`src/rtl/rx_port_sink.sv`:
```
// rx_port_sink: consumer of one router output channel.
// Accepts packets over the validrx/ackrx four-phase handshake, buffers them
// in a 2**DEPTH-entry FIFO with a first-word-fall-through read port, and
// counts accepted packets.
// Optional feature macro: RX_ADR_CHECK_EN -- when defined, packets whose
// address field differs from LOCAL_ADR are acknowledged but dropped and
// counted in err_cnt_o; when undefined err_cnt_o is tied to 0.
module rx_port_sink #(
  parameter int unsigned DW        = 4,
  parameter int unsigned DEPTH     = 2,
  parameter int unsigned CW        = 8,
  parameter logic [2:0]  LOCAL_ADR = 3'b000
) (
  input  logic            clk_i,
  input  logic            rst_i,
  input  logic [DW+2:0]   rx_dat_i,
  input  logic            validrx,
  output logic            ackrx,
  input  logic            rd_en_i,
  output logic [DW+2:0]   rd_dat_o,
  output logic            empty_o,
  output logic            full_o,
  output logic [CW-1:0]   pkt_cnt_o,
  output logic [CW-1:0]   err_cnt_o
);

  localparam int unsigned PW   = DW + 3;
  localparam int unsigned PTRW = DEPTH + 1;
  localparam int unsigned NENT = 1 << DEPTH;

  typedef enum logic {IDLE = 1'b0, ACK = 1'b1} state_e;

  state_e            state_q, state_d;
  logic              ackrx_q, ackrx_d;
  logic [PTRW-1:0]   wptr_q, wptr_d;
  logic [PTRW-1:0]   rptr_q, rptr_d;
  logic [PW-1:0]     mem_q [NENT];
  logic [PW-1:0]     mem_d [NENT];
  logic [CW-1:0]     pkt_cnt_q, pkt_cnt_d;

  logic              req_idle;
  logic              adr_ok;
  logic              push;
  logic              pop;

  // Pointer-derived FIFO status; full is sampled before any same-cycle pop.
  assign empty_o  = (wptr_q == rptr_q);
  assign full_o   = (wptr_q[DEPTH] != rptr_q[DEPTH]) &&
                    (wptr_q[DEPTH-1:0] == rptr_q[DEPTH-1:0]);
  assign rd_dat_o = mem_q[rptr_q[DEPTH-1:0]];

  assign req_idle = (state_q == IDLE) && validrx;
  assign push     = req_idle && adr_ok && !full_o;
  assign pop      = rd_en_i && !empty_o;

`ifdef RX_ADR_CHECK_EN
  logic            drop;
  logic [CW-1:0]   err_cnt_q, err_cnt_d;

  assign adr_ok    = (rx_dat_i[PW-1:DW] == LOCAL_ADR);
  assign drop      = req_idle && !adr_ok;
  assign err_cnt_o = err_cnt_q;

  // Count dropped packets on their drop cycle only.
  always_comb begin
    err_cnt_d = err_cnt_q;
    if (drop) err_cnt_d = err_cnt_q + CW'(1);
  end

  // Error counter register.
  always_ff @(posedge clk_i or negedge rst_i) begin
    if (!rst_i) err_cnt_q <= '0;
    else        err_cnt_q <= err_cnt_d;
  end
`else
  logic drop;
  logic unused_local_adr;

  assign adr_ok           = 1'b1;
  assign drop             = 1'b0;
  assign err_cnt_o        = '0;
  assign unused_local_adr = ^LOCAL_ADR;
`endif

  // FSM state register.
  always_ff @(posedge clk_i or negedge rst_i) begin
    if (!rst_i) state_q <= IDLE;
    else        state_q <= state_d;
  end

  // FSM next state: one capture (or drop) per four-phase cycle.
  always_comb begin
    state_d = state_q;
    case (state_q)
      IDLE:    if (push || drop) state_d = ACK;
      ACK:     if (!validrx)     state_d = IDLE;
      default: state_d = IDLE;
    endcase
  end

  // FSM output: acknowledge is the registered image of the ACK state.
  always_comb begin
    ackrx_d = 1'b0;
    if (state_d == ACK) ackrx_d = 1'b1;
  end

  assign ackrx = ackrx_q;

  // FIFO pointers, storage and packet counter next values.
  always_comb begin
    wptr_d    = wptr_q;
    rptr_d    = rptr_q;
    mem_d     = mem_q;
    pkt_cnt_d = pkt_cnt_q;
    if (push) begin
      mem_d[wptr_q[DEPTH-1:0]] = rx_dat_i;
      wptr_d                   = wptr_q + PTRW'(1);
      pkt_cnt_d                = pkt_cnt_q + CW'(1);
    end
    if (pop) rptr_d = rptr_q + PTRW'(1);
  end

  // Datapath and handshake registers; storage clears so the head reads 0 after reset.
  always_ff @(posedge clk_i or negedge rst_i) begin
    if (!rst_i) begin
      ackrx_q   <= 1'b0;
      wptr_q    <= '0;
      rptr_q    <= '0;
      pkt_cnt_q <= '0;
      for (int i = 0; i < int'(NENT); i++) mem_q[i] <= '0;
    end else begin
      ackrx_q   <= ackrx_d;
      wptr_q    <= wptr_d;
      rptr_q    <= rptr_d;
      pkt_cnt_q <= pkt_cnt_d;
      for (int i = 0; i < int'(NENT); i++) mem_q[i] <= mem_d[i];
    end
  end

  assign pkt_cnt_o = pkt_cnt_q;

endmodule

```
`config.mk`:
```
export PLATFORM = asap7
export DESIGN_NAME = rx_port_sink
export DESIGN_NICKNAME = d
export VERILOG_FILES = /design/src/rtl/rx_port_sink.sv
export SDC_FILE = /design/constraint.sdc
export NUM_CORES = 1
export LEC_CHECK = 0
export ABC_AREA = 1
export BUFFER_PORTS_ARGS = -buffer_cell BUFx2_ASAP7_75t_R
export CAP_MARGIN = 20
export CORE_AREA = 1 1 11.9 8.9
export CORNER = WC
export CTS_CLUSTER_DIAMETER = 40
export DETAILED_ROUTE_END_ITERATION = 6
export DIE_AREA = 0 0 12.9 9.9
export HOLD_SLACK_MARGIN = 3.0
export PLACE_DENSITY = 0.75
export REMOVE_ABC_BUFFERS = 1
export SYNTH_ARGS = -nofsm -noshare
export SYNTH_HDL_FRONTEND = slang
export SYNTH_SLANG_ARGS = --single-unit
```
`constraint.sdc`:
```
# times in ps, capacitances in fF
create_clock -name clk_i -period 480 [get_ports clk_i]
set_clock_uncertainty 10 [all_clocks]
set_input_delay 48 -clock clk_i [delete_from_list [all_inputs] [get_ports clk_i]]
set_output_delay 48 -clock clk_i [all_outputs]
set_load 0.5 [all_outputs]
```
==> impl_results.rst, run 1 <==
.. list-table::
   :header-rows: 1

   * - Metric
     - Value
   * - Type of the tightest min-delay check
     - in -> reg
   * - Critical Path Most Common Cell
     - BUFx2
   * - Compound-cell area share of the yosys netlist
     - 16.89%
   * - Tmin final
     - 466.1 ps
   * - Largest net degree at the start of global routing
     - 25
   * - Total Negative Setup Slacks
     - 0 ps
   * - Maximum vdd ir drop
     - 5.804 mV
   * - Overall power consumption
     - 0.0005474 W
   * - Detailed placer's ending HPWL
     - 557.7 um
   * - Arithmetic-cell share of the synthesized area counting full adders, half adders and majority gates
     - 0%
   * - Dominant combinational cell family by area after synthesis
     - simple AND/OR/NAND/NOR gates
   * - Transition at the pin with the smallest max-transition slack
     - 144.7 ps
   * - Die outline height
     - 9.900 um
   * - Antenna viol nets, final
     - 0
   * - Max Freq
     - 2.145 GHz
   * - Top layer in use
     - M5
   * - Xor/xnor cell area share of the yosys netlist
     - 5.135%
   * - Netlist area before placement
     - 44.29 um2
   * - Endpoints failing hold
     - 0
   * - Placeable Area
     - 82.06 um2
   * - Stage delay of the slowest cell on the critical path
     - 95 ps
   * - CTS Root Buffer Type
     - BUFx4
   * - Number of diodes
     - 0
   * - Sink Count
     - 43
   * - DRC violation total after the first TritonRoute iteration
     - 52
   * - Netlist cell types
     - 22
   * - DR vias
     - 2,669
   * - Critical path data arrival time
     - 408 ps
   * - Instance count of the mapped netlist
     - 300
   * - Critical path fanouts, max
     - 8
   * - Avg Cell Area, Syn
     - 0.1476 um2
   * - Leakage Power
     - 415.2 nW
   * - M3 routed wirelength
     - 352 um
   * - Wire length of the first global-routing pass
     - 1210 um
   * - All-layer global routing usage
     - 7.422%
   * - FP Rows
     - 28
   * - Post-place instance area
     - 47.63 um2
   * - Pwr Density
     - 11,040 mW/mm2
   * - Worst path slowest cell
     - DFFASRHQNx1
   * - M4 WL post-DR
     - 70 um
   * - Type of the worst setup path
     - reg -> out
   * - I/O Pins
     - 37
   * - Initial cell density of the core
     - 53.98%
   * - DR pass1 iterations
     - 3
   * - Vias in the first global route
     - 2,487
   * - Worst skew pair latency
     - 82 ps
   * - Die Area
     - 127.7 um2
   * - Clock Pin Slew Worst Setup and Hold Paths
     - 38 ps
   * - NumNets Final
     - 389
   * - Slew HR
     - 54.78%
   * - Required @ worst endpoint
     - 422 ps
   * - Final weighted congestion in routability-driven placement
     - 0.5483
   * - Max-Cap Viols
     - 0
   * - Fin crit share
     - 97.11%
   * - Layout cell share with drive strength beyond 1
     - 30.08%
   * - Number of clock buffers inserted by TritonCTS
     - 5
   * - Wirelength per Cell
     - 1.708 um
   * - Layout Cell Area excl Fill
     - 49.60 um2
   * - CTS tree
     - built
   * - Max Slew Vio Count
     - 0
   * - Gr ovfl total
     - 0
   * - Routed M2 length
     - 303 um
   * - Most frequent cells in the layout
     - BUFx2 (45), INVx1 (43), DFFASRHQNx1 (43), TIEHIx1 (43), OAI21x1 (40)
   * - Via count normalized by instance count
     - 6.136
   * - Number of levels in the clock H-tree
     - 2
   * - Fraction of the mapped netlist area in simple logic gates
     - 28.44%
   * - Cell breakdown of the critical path
     - BUFx2, BUFx2, NOR2x1, AO21x1, AO21x1, BUFx2
   * - Critical path capture point type
     - output pin
   * - Yosys synthesis warning count
     - 1
   * - Syn-to-layout area delta
     - 11.98%
   * - Die Wd
     - 12.90 um
   * - Number of buffers inserted by port buffering
     - 28
   * - Routed WL
     - 743 um
   * - CTS Buffer Depth
     - 2
   * - DRC viols
     - 0
   * - Status
     - finished, final reports clean
   * - Sequential area share after synthesis
     - 36.80%
   * - Number of synthesized register bits
     - 43
   * - Unrepaired setup endpoints after global routing
     - yes
   * - Setup violations, final
     - 0
   * - Critical Path Source Type
     - flop
   * - Most common cell after layout, fill and taps aside
     - BUFx2
[layout make-up]
type                            instances  area [um2]
Clock buffer                            7      0.8894
Fill cell                             436       32.46
Inverter                               48       2.172
Timing Repair Buffer                   51       3.835
Sequential cell                        43       16.30
Tap cell                               56       1.633
Clock inverter                          1     0.07290
Tie cell                               51       2.231
Multi-Input combinational cell        178       22.47
[registers in the layout (all words and copies together), names as in the netlist]
name	count
mem_q	28
wptr_q	3
ackrx	1
pkt_cnt_o	8
rptr_q	3
[per-layer routing]
| layer | vias up | GRT usage (%) |
|---|---|---|
| M7 | - | 0 |
| M6 | 0 | 0 |
| M5 | 0 | 1.561 |
| M4 | 27 | 2.289 |
| M3 | 144 | 14.07 |
| M2 | 1472 | 18.44 |
| M1 | 1026 | - |
[final timing paths]
path	start	to	slack (ps)	cells past startpoint
min	validrx	ackrx$_DFF_PN0_	8	3
max	rptr_q[0]$_DFFE_PN0P_	rd_dat_o[2]	14	6
max in group asynchronous	rst_i	rptr_q[1]$_DFFE_PN0P_	394	3
min reg2reg	wptr_q[1]$_DFFE_PN0P_	wptr_q[1]$_DFFE_PN0P_	85	1
max reg2reg	rptr_q[0]$_DFFE_PN0P_	pkt_cnt_o[7]$_DFFE_PN0P_	39	7
min in group asynchronous	rst_i	rptr_q[2]$_DFFE_PN0P_	9	3
[cells in the mapped netlist]
master / count / area share [%]
DFFASRHQNx1: 43 / 37
INVx1: 43 / 4.2
OAI21x1: 40 / 11
NAND2x2: 30 / 9.9
NAND3x1: 29 / 11
NOR2x1: 21 / 4.1
BUFx2: 18 / 3.0
AO21x1: 15 / 3.0
NAND2x1: 10 / 2.0
XOR2x2: 10 / 3.6
AO22x1: 7 / 2.1
BUFx6f: 7 / 2.3
AOI21x1: 5 / 1.3
INVx2: 5 / 0.66
BUFx12f: 4 / 2.4
AND2x2: 3 / 0.59
NOR2x2: 3 / 0.99
XNOR2x1: 2 / 0.79
XNOR2x2: 2 / 0.72
NOR3x1: 1 / 0.36
TIEHIx1: 1 / 0.099
TIELOx1: 1 / 0.099
[worst max-delay path, delay by kind of cell (launching register included)]
kind / cells / cell delay, ps
buf+inv: 3 / 136
simple gates: 1 / 27
compound gates: 2 / 66
flops: 1 / 95
[kinds of logic (layout without fill, tap and decap cells)]
group | count (synthesis) | count (layout)
buffers and inverters | 77 | 107
other | 2 | 51
and+or+nand+nor | 97 | 97
DFF | 43 | 43
xor gates and xnor gates | 14 | 14
AOI/OAI and AO/OA | 67 | 67
[through the flow]
step / setup slack, ps / std cells / util [%] / hold WS [ps]
3_3_place_gp: 53.22 / 415 / 58.05 / 73.15
6_report: 13.89 / 435 / 60.45 / 7.598
2_1_floorplan: -297.1 / 320 / - / 9.752
5_1_grt: -0.3585 / 435 / 60.45 / 5.979
4_1_cts: 3.220 / 433 / 60.18 / 3.162
3_5_place_dp: 45.44 / 415 / 58.05 / 73.47
[what timing repair did]
item                       in CTS  in global routing
setup endpoints to repair       7                  7
gates resized for setup         1                  2
hold buffers                    8                  2
setup buffers                   2                  0
hold endpoints to repair       36                  7
[where the power goes]
part,internal (W),leakage (nW),total (W),switching (W)
combinational,0.000136,302,0.000338,0.000201
clock,0.0000277,16.9,0.0000561,0.0000284
sequential,0.000131,96.0,0.000153,0.0000223
No activity file was read; power rests on OpenSTA's default activity.
==> run 2: changes to the inputs <==
--- a/constraint.sdc
+++ b/constraint.sdc
@@ -4,3 +4,3 @@
 set_input_delay 48 -clock clk_i [delete_from_list [all_inputs] [get_ports clk_i]]
 set_output_delay 48 -clock clk_i [all_outputs]
-set_load 0.5 [all_outputs]
+set_load 5 [all_outputs]
==> run 2 against run 1 <==
- worst hold slack worse by 3.2 ps
- register-to-register slack lost 22 ps
- total power is 7.6% higher
- critical path type unchanged
- largest power group unchanged
==> impl_results.rst, run 2 (synthesized netlist as in run 1, its figures left out) <==
.. list-table::
   :header-rows: 1

   * - Metric
     - Value
   * - Reg2reg path depth
     - 7 (unchanged)
   * - Endpoints failing hold
     - 0 (unchanged)
   * - Sink Count
     - 43 (unchanged)
   * - DRC violation total after the first TritonRoute iteration
     - 38 (was 52)
   * - CTS Buffer Depth
     - 2 (unchanged)
   * - Die Wd
     - 12.90 um (unchanged)
   * - M2 usage in global routing
     - 17.83% (was 18.44%)
   * - Largest register by flop count
     - mem_q (unchanged)
   * - Tmin final
     - 470.5 ps (was 466.1 ps)
   * - Status
     - finished, final reports clean (unchanged)
   * - Number of diodes
     - 0 (unchanged)
   * - Max-Cap Viols
     - 0 (unchanged)
   * - Maximum vdd ir drop
     - 4.613 mV (was 5.804 mV)
   * - Layout Cell Area excl Fill
     - 49.70 um2 (was 49.60 um2)
   * - Unrepaired setup endpoints after global routing
     - no (was yes)
   * - Placeable Area
     - 82.06 um2 (unchanged)
   * - M3 Usage GRT
     - 14.77% (was 14.07%)
   * - FP Rows
     - 28 (unchanged)
   * - Required @ worst endpoint
     - 422 ps (about the same)
   * - Overall power consumption
     - 0.0005892 W (was 0.0005474 W)
   * - Slew HR
     - 56.51% (was 54.78%)
   * - Max Freq
     - 2.126 GHz (was 2.145 GHz)
   * - I/O Pins
     - 37 (unchanged)
   * - Number of filler cells placed in the layout
     - 463 (was 436)
   * - Leakage Power
     - 417.6 nW (was 415.2 nW)
   * - Routed WL
     - 738 um (was 743 um)
   * - Number of clock buffers inserted by TritonCTS
     - 5 (unchanged)
   * - Fin crit share
     - 98.02% (was 97.11%)
   * - Initial cell density of the core
     - 53.98% (unchanged)
   * - Pwr Density
     - 11,850 mW/mm2 (was 11,040 mW/mm2)
   * - Number of levels in the clock H-tree
     - 2 (unchanged)
   * - Wirelength per Cell
     - 1.693 um (was 1.708 um)
   * - DR vias
     - 2,698 (was 2,669)
   * - Worst hold path cell count
     - 3 (unchanged)
   * - Final weighted congestion in routability-driven placement
     - 0.5688 (was 0.5483)
   * - Via count normalized by instance count
     - 6.188 (was 6.136)
   * - Critical path fanouts, max
     - 8 (unchanged)
   * - Startpoint of the worst hold path
     - rx_dat_i[4] (was validrx)
   * - Clock Pin Slew Worst Setup and Hold Paths
     - 39 ps (was 38 ps)
   * - Transition at the pin with the smallest max-transition slack
     - 139.2 ps (was 144.7 ps)
   * - All-layer global routing usage
     - 7.439% (was 7.422%)
   * - Launch instance of the worst register-to-register path
     - rptr_q[1]$_DFFE_PN0P_ (was rptr_q[0]$_DFFE_PN0P_)
   * - Largest net degree at the start of global routing
     - 34 (was 25)
   * - Gr ovfl total
     - 0 (unchanged)
   * - Vias in the first global route
     - 2,611 (was 2,487)
   * - Die outline height
     - 9.900 um (unchanged)
   * - Critical path data arrival time
     - 412 ps (was 408 ps)
   * - Max Slew Vio Count
     - 0 (unchanged)
   * - Final core utilization
     - 60.57% (was 60.45%)
   * - Number of flip-flops in the largest register
     - 28 (unchanged)
   * - Setup violations, final
     - 0 (unchanged)
   * - CTS Root Buffer Type
     - BUFx4 (unchanged)
   * - M4 track demand over resource
     - 2.289% (unchanged)
   * - Critical path capture point type
     - output pin (unchanged)
   * - Detailed placer's ending HPWL
     - 550 um (was 557.7 um)
   * - DRC viols
     - 0 (unchanged)
   * - Number of buffers inserted by port buffering
     - 28 (unchanged)
   * - Most common cell after layout, fill and taps aside
     - BUFx2 (unchanged)
   * - Syn-to-layout area delta
     - 12.21% (was 11.98%)
   * - Worst hold path endpoint
     - mem_q[25]$_DFFE_PN0P_ (was ackrx$_DFF_PN0_)
   * - Worst reg2reg path endpoint
     - pkt_cnt_o[7]$_DFFE_PN0P_ (unchanged)
   * - NumNets Final
     - 390 (was 389)
   * - Post-place instance area
     - 47.71 um2 (was 47.63 um2)
   * - Most frequent cells in the layout
     - BUFx2 (46), INVx1 (43), DFFASRHQNx1 (43), TIEHIx1 (43), OAI21x1 (40) (was BUFx2 (45), INVx1 (43), DFFASRHQNx1 (43), TIEHIx1 (43), OAI21x1 (40))
   * - Worst reg2reg setup slack
     - 17 ps (was 39 ps)
   * - Wire length of the first global-routing pass
     - 1220 um (was 1210 um)
   * - CTS tree
     - built (unchanged)
   * - Layout cell share with drive strength beyond 1
     - 30.00% (was 30.08%)
   * - Antenna viol nets, final
     - 0 (unchanged)
   * - Worst skew pair latency
     - 82 ps (about the same)
   * - DR pass1 iterations
     - 2 (was 3)
   * - Die Area
     - 127.7 um2 (unchanged)
   * - Most Crowded Layer GR
     - M2 (unchanged)
   * - Type of the worst setup path
     - reg -> out (unchanged)
   * - Critical Path Source Type
     - flop (unchanged)
   * - Type of the tightest min-delay check
     - in -> reg (unchanged)
run 2: changes by cell type in the layout (fill, tap and decap cells not counted):
cell / previous run / this run
BUFx5: 1 / 2
NOR2x2: 5 / 4
BUFx6f: 0 / 1
BUFx2: 45 / 46
NOR2x1: 19 / 20
BUFx3: 5 / 3
run 2: critical path, cell delays in order, from the launching register on:
cell         delay, ps
DFFASRHQNx1        105
BUFx3               46
NOR2x1              50
AO22x1              56
AO21x1              28
BUFx2               44
run 2: how the worst max path moves through the flow:
stage	start	end	cells after the start
2_1_floorplan	rptr_q[0]$_DFFE_PN0P_	pkt_cnt_o[7]$_DFFE_PN0P_	5
3_3_place_gp	rptr_q[1]$_DFFE_PN0P_	pkt_cnt_o[7]$_DFFE_PN0P_	6
3_5_place_dp	rptr_q[1]$_DFFE_PN0P_	pkt_cnt_o[7]$_DFFE_PN0P_	6
4_1_cts	rptr_q[0]$_DFFE_PN0P_	rd_dat_o[1]	6
5_1_grt	rptr_q[1]$_DFFE_PN0P_	pkt_cnt_o[7]$_DFFE_PN0P_	7
6_report	rptr_q[0]$_DFFE_PN0P_	rd_dat_o[6]	5
run 2: repair_timing:
action / 4_1_cts / 5_1_grt
gates resized for setup: 0 / 2
setup buffers: 4 / 0
hold buffers: 7 / 2
setup endpoints to repair: 7 / 7
endpoints found under the hold margin: 31 / 2
run 2: report_power, final:
part           internal (W)  switching, W  leakage, nW   total, W
logic              0.000140      0.000239          305   0.000379
clock network     0.0000277     0.0000274         16.9  0.0000551
registers          0.000131     0.0000235         96.0   0.000155
total              0.000299      0.000290          418   0.000589
run 2: layer usage:
layer  wire, um  vias to the layer above  part of all wire [%]
M1            -                     1028                     -
M2          286                     1503                    39
M3          360                      145                    49
M4           74                       22                    10
M5           16                        0                   2.2
M6            0                        0                     0
M7            0                        -                     0
run 2: area by class of cell:
| type | instances | area (um2) | share of cell area (%) |
|---|---|---|---|
| Multi-Input combinational cell | 178 | 22.41 | 45.09 |
| Sequential cell | 43 | 16.30 | 32.80 |
| Timing Repair Buffer | 52 | 3.995 | 8.038 |
| Tie cell | 51 | 2.231 | 4.488 |
| Inverter | 48 | 2.172 | 4.371 |
| Tap cell | 56 | 1.633 | 3.285 |
| Clock buffer | 7 | 0.8894 | 1.789 |
| Clock inverter | 1 | 0.07290 | 0.1467 |
run 2: stage by stage:
step | worst slack, ps | setup TNS (ps) | cells | hold WS, ps
final | 9.527 | 0 | 436 | 4.351
after floorplan | -297.1 | -10320 | 320 | 9.752
after global placement | 42.04 | 0 | 415 | 69.69
after global routing | 0.3058 | 0 | 436 | 3.755
after detailed placement | 36.06 | 0 | 415 | 69.33
after CTS | 4.563 | 0 | 434 | 3.372
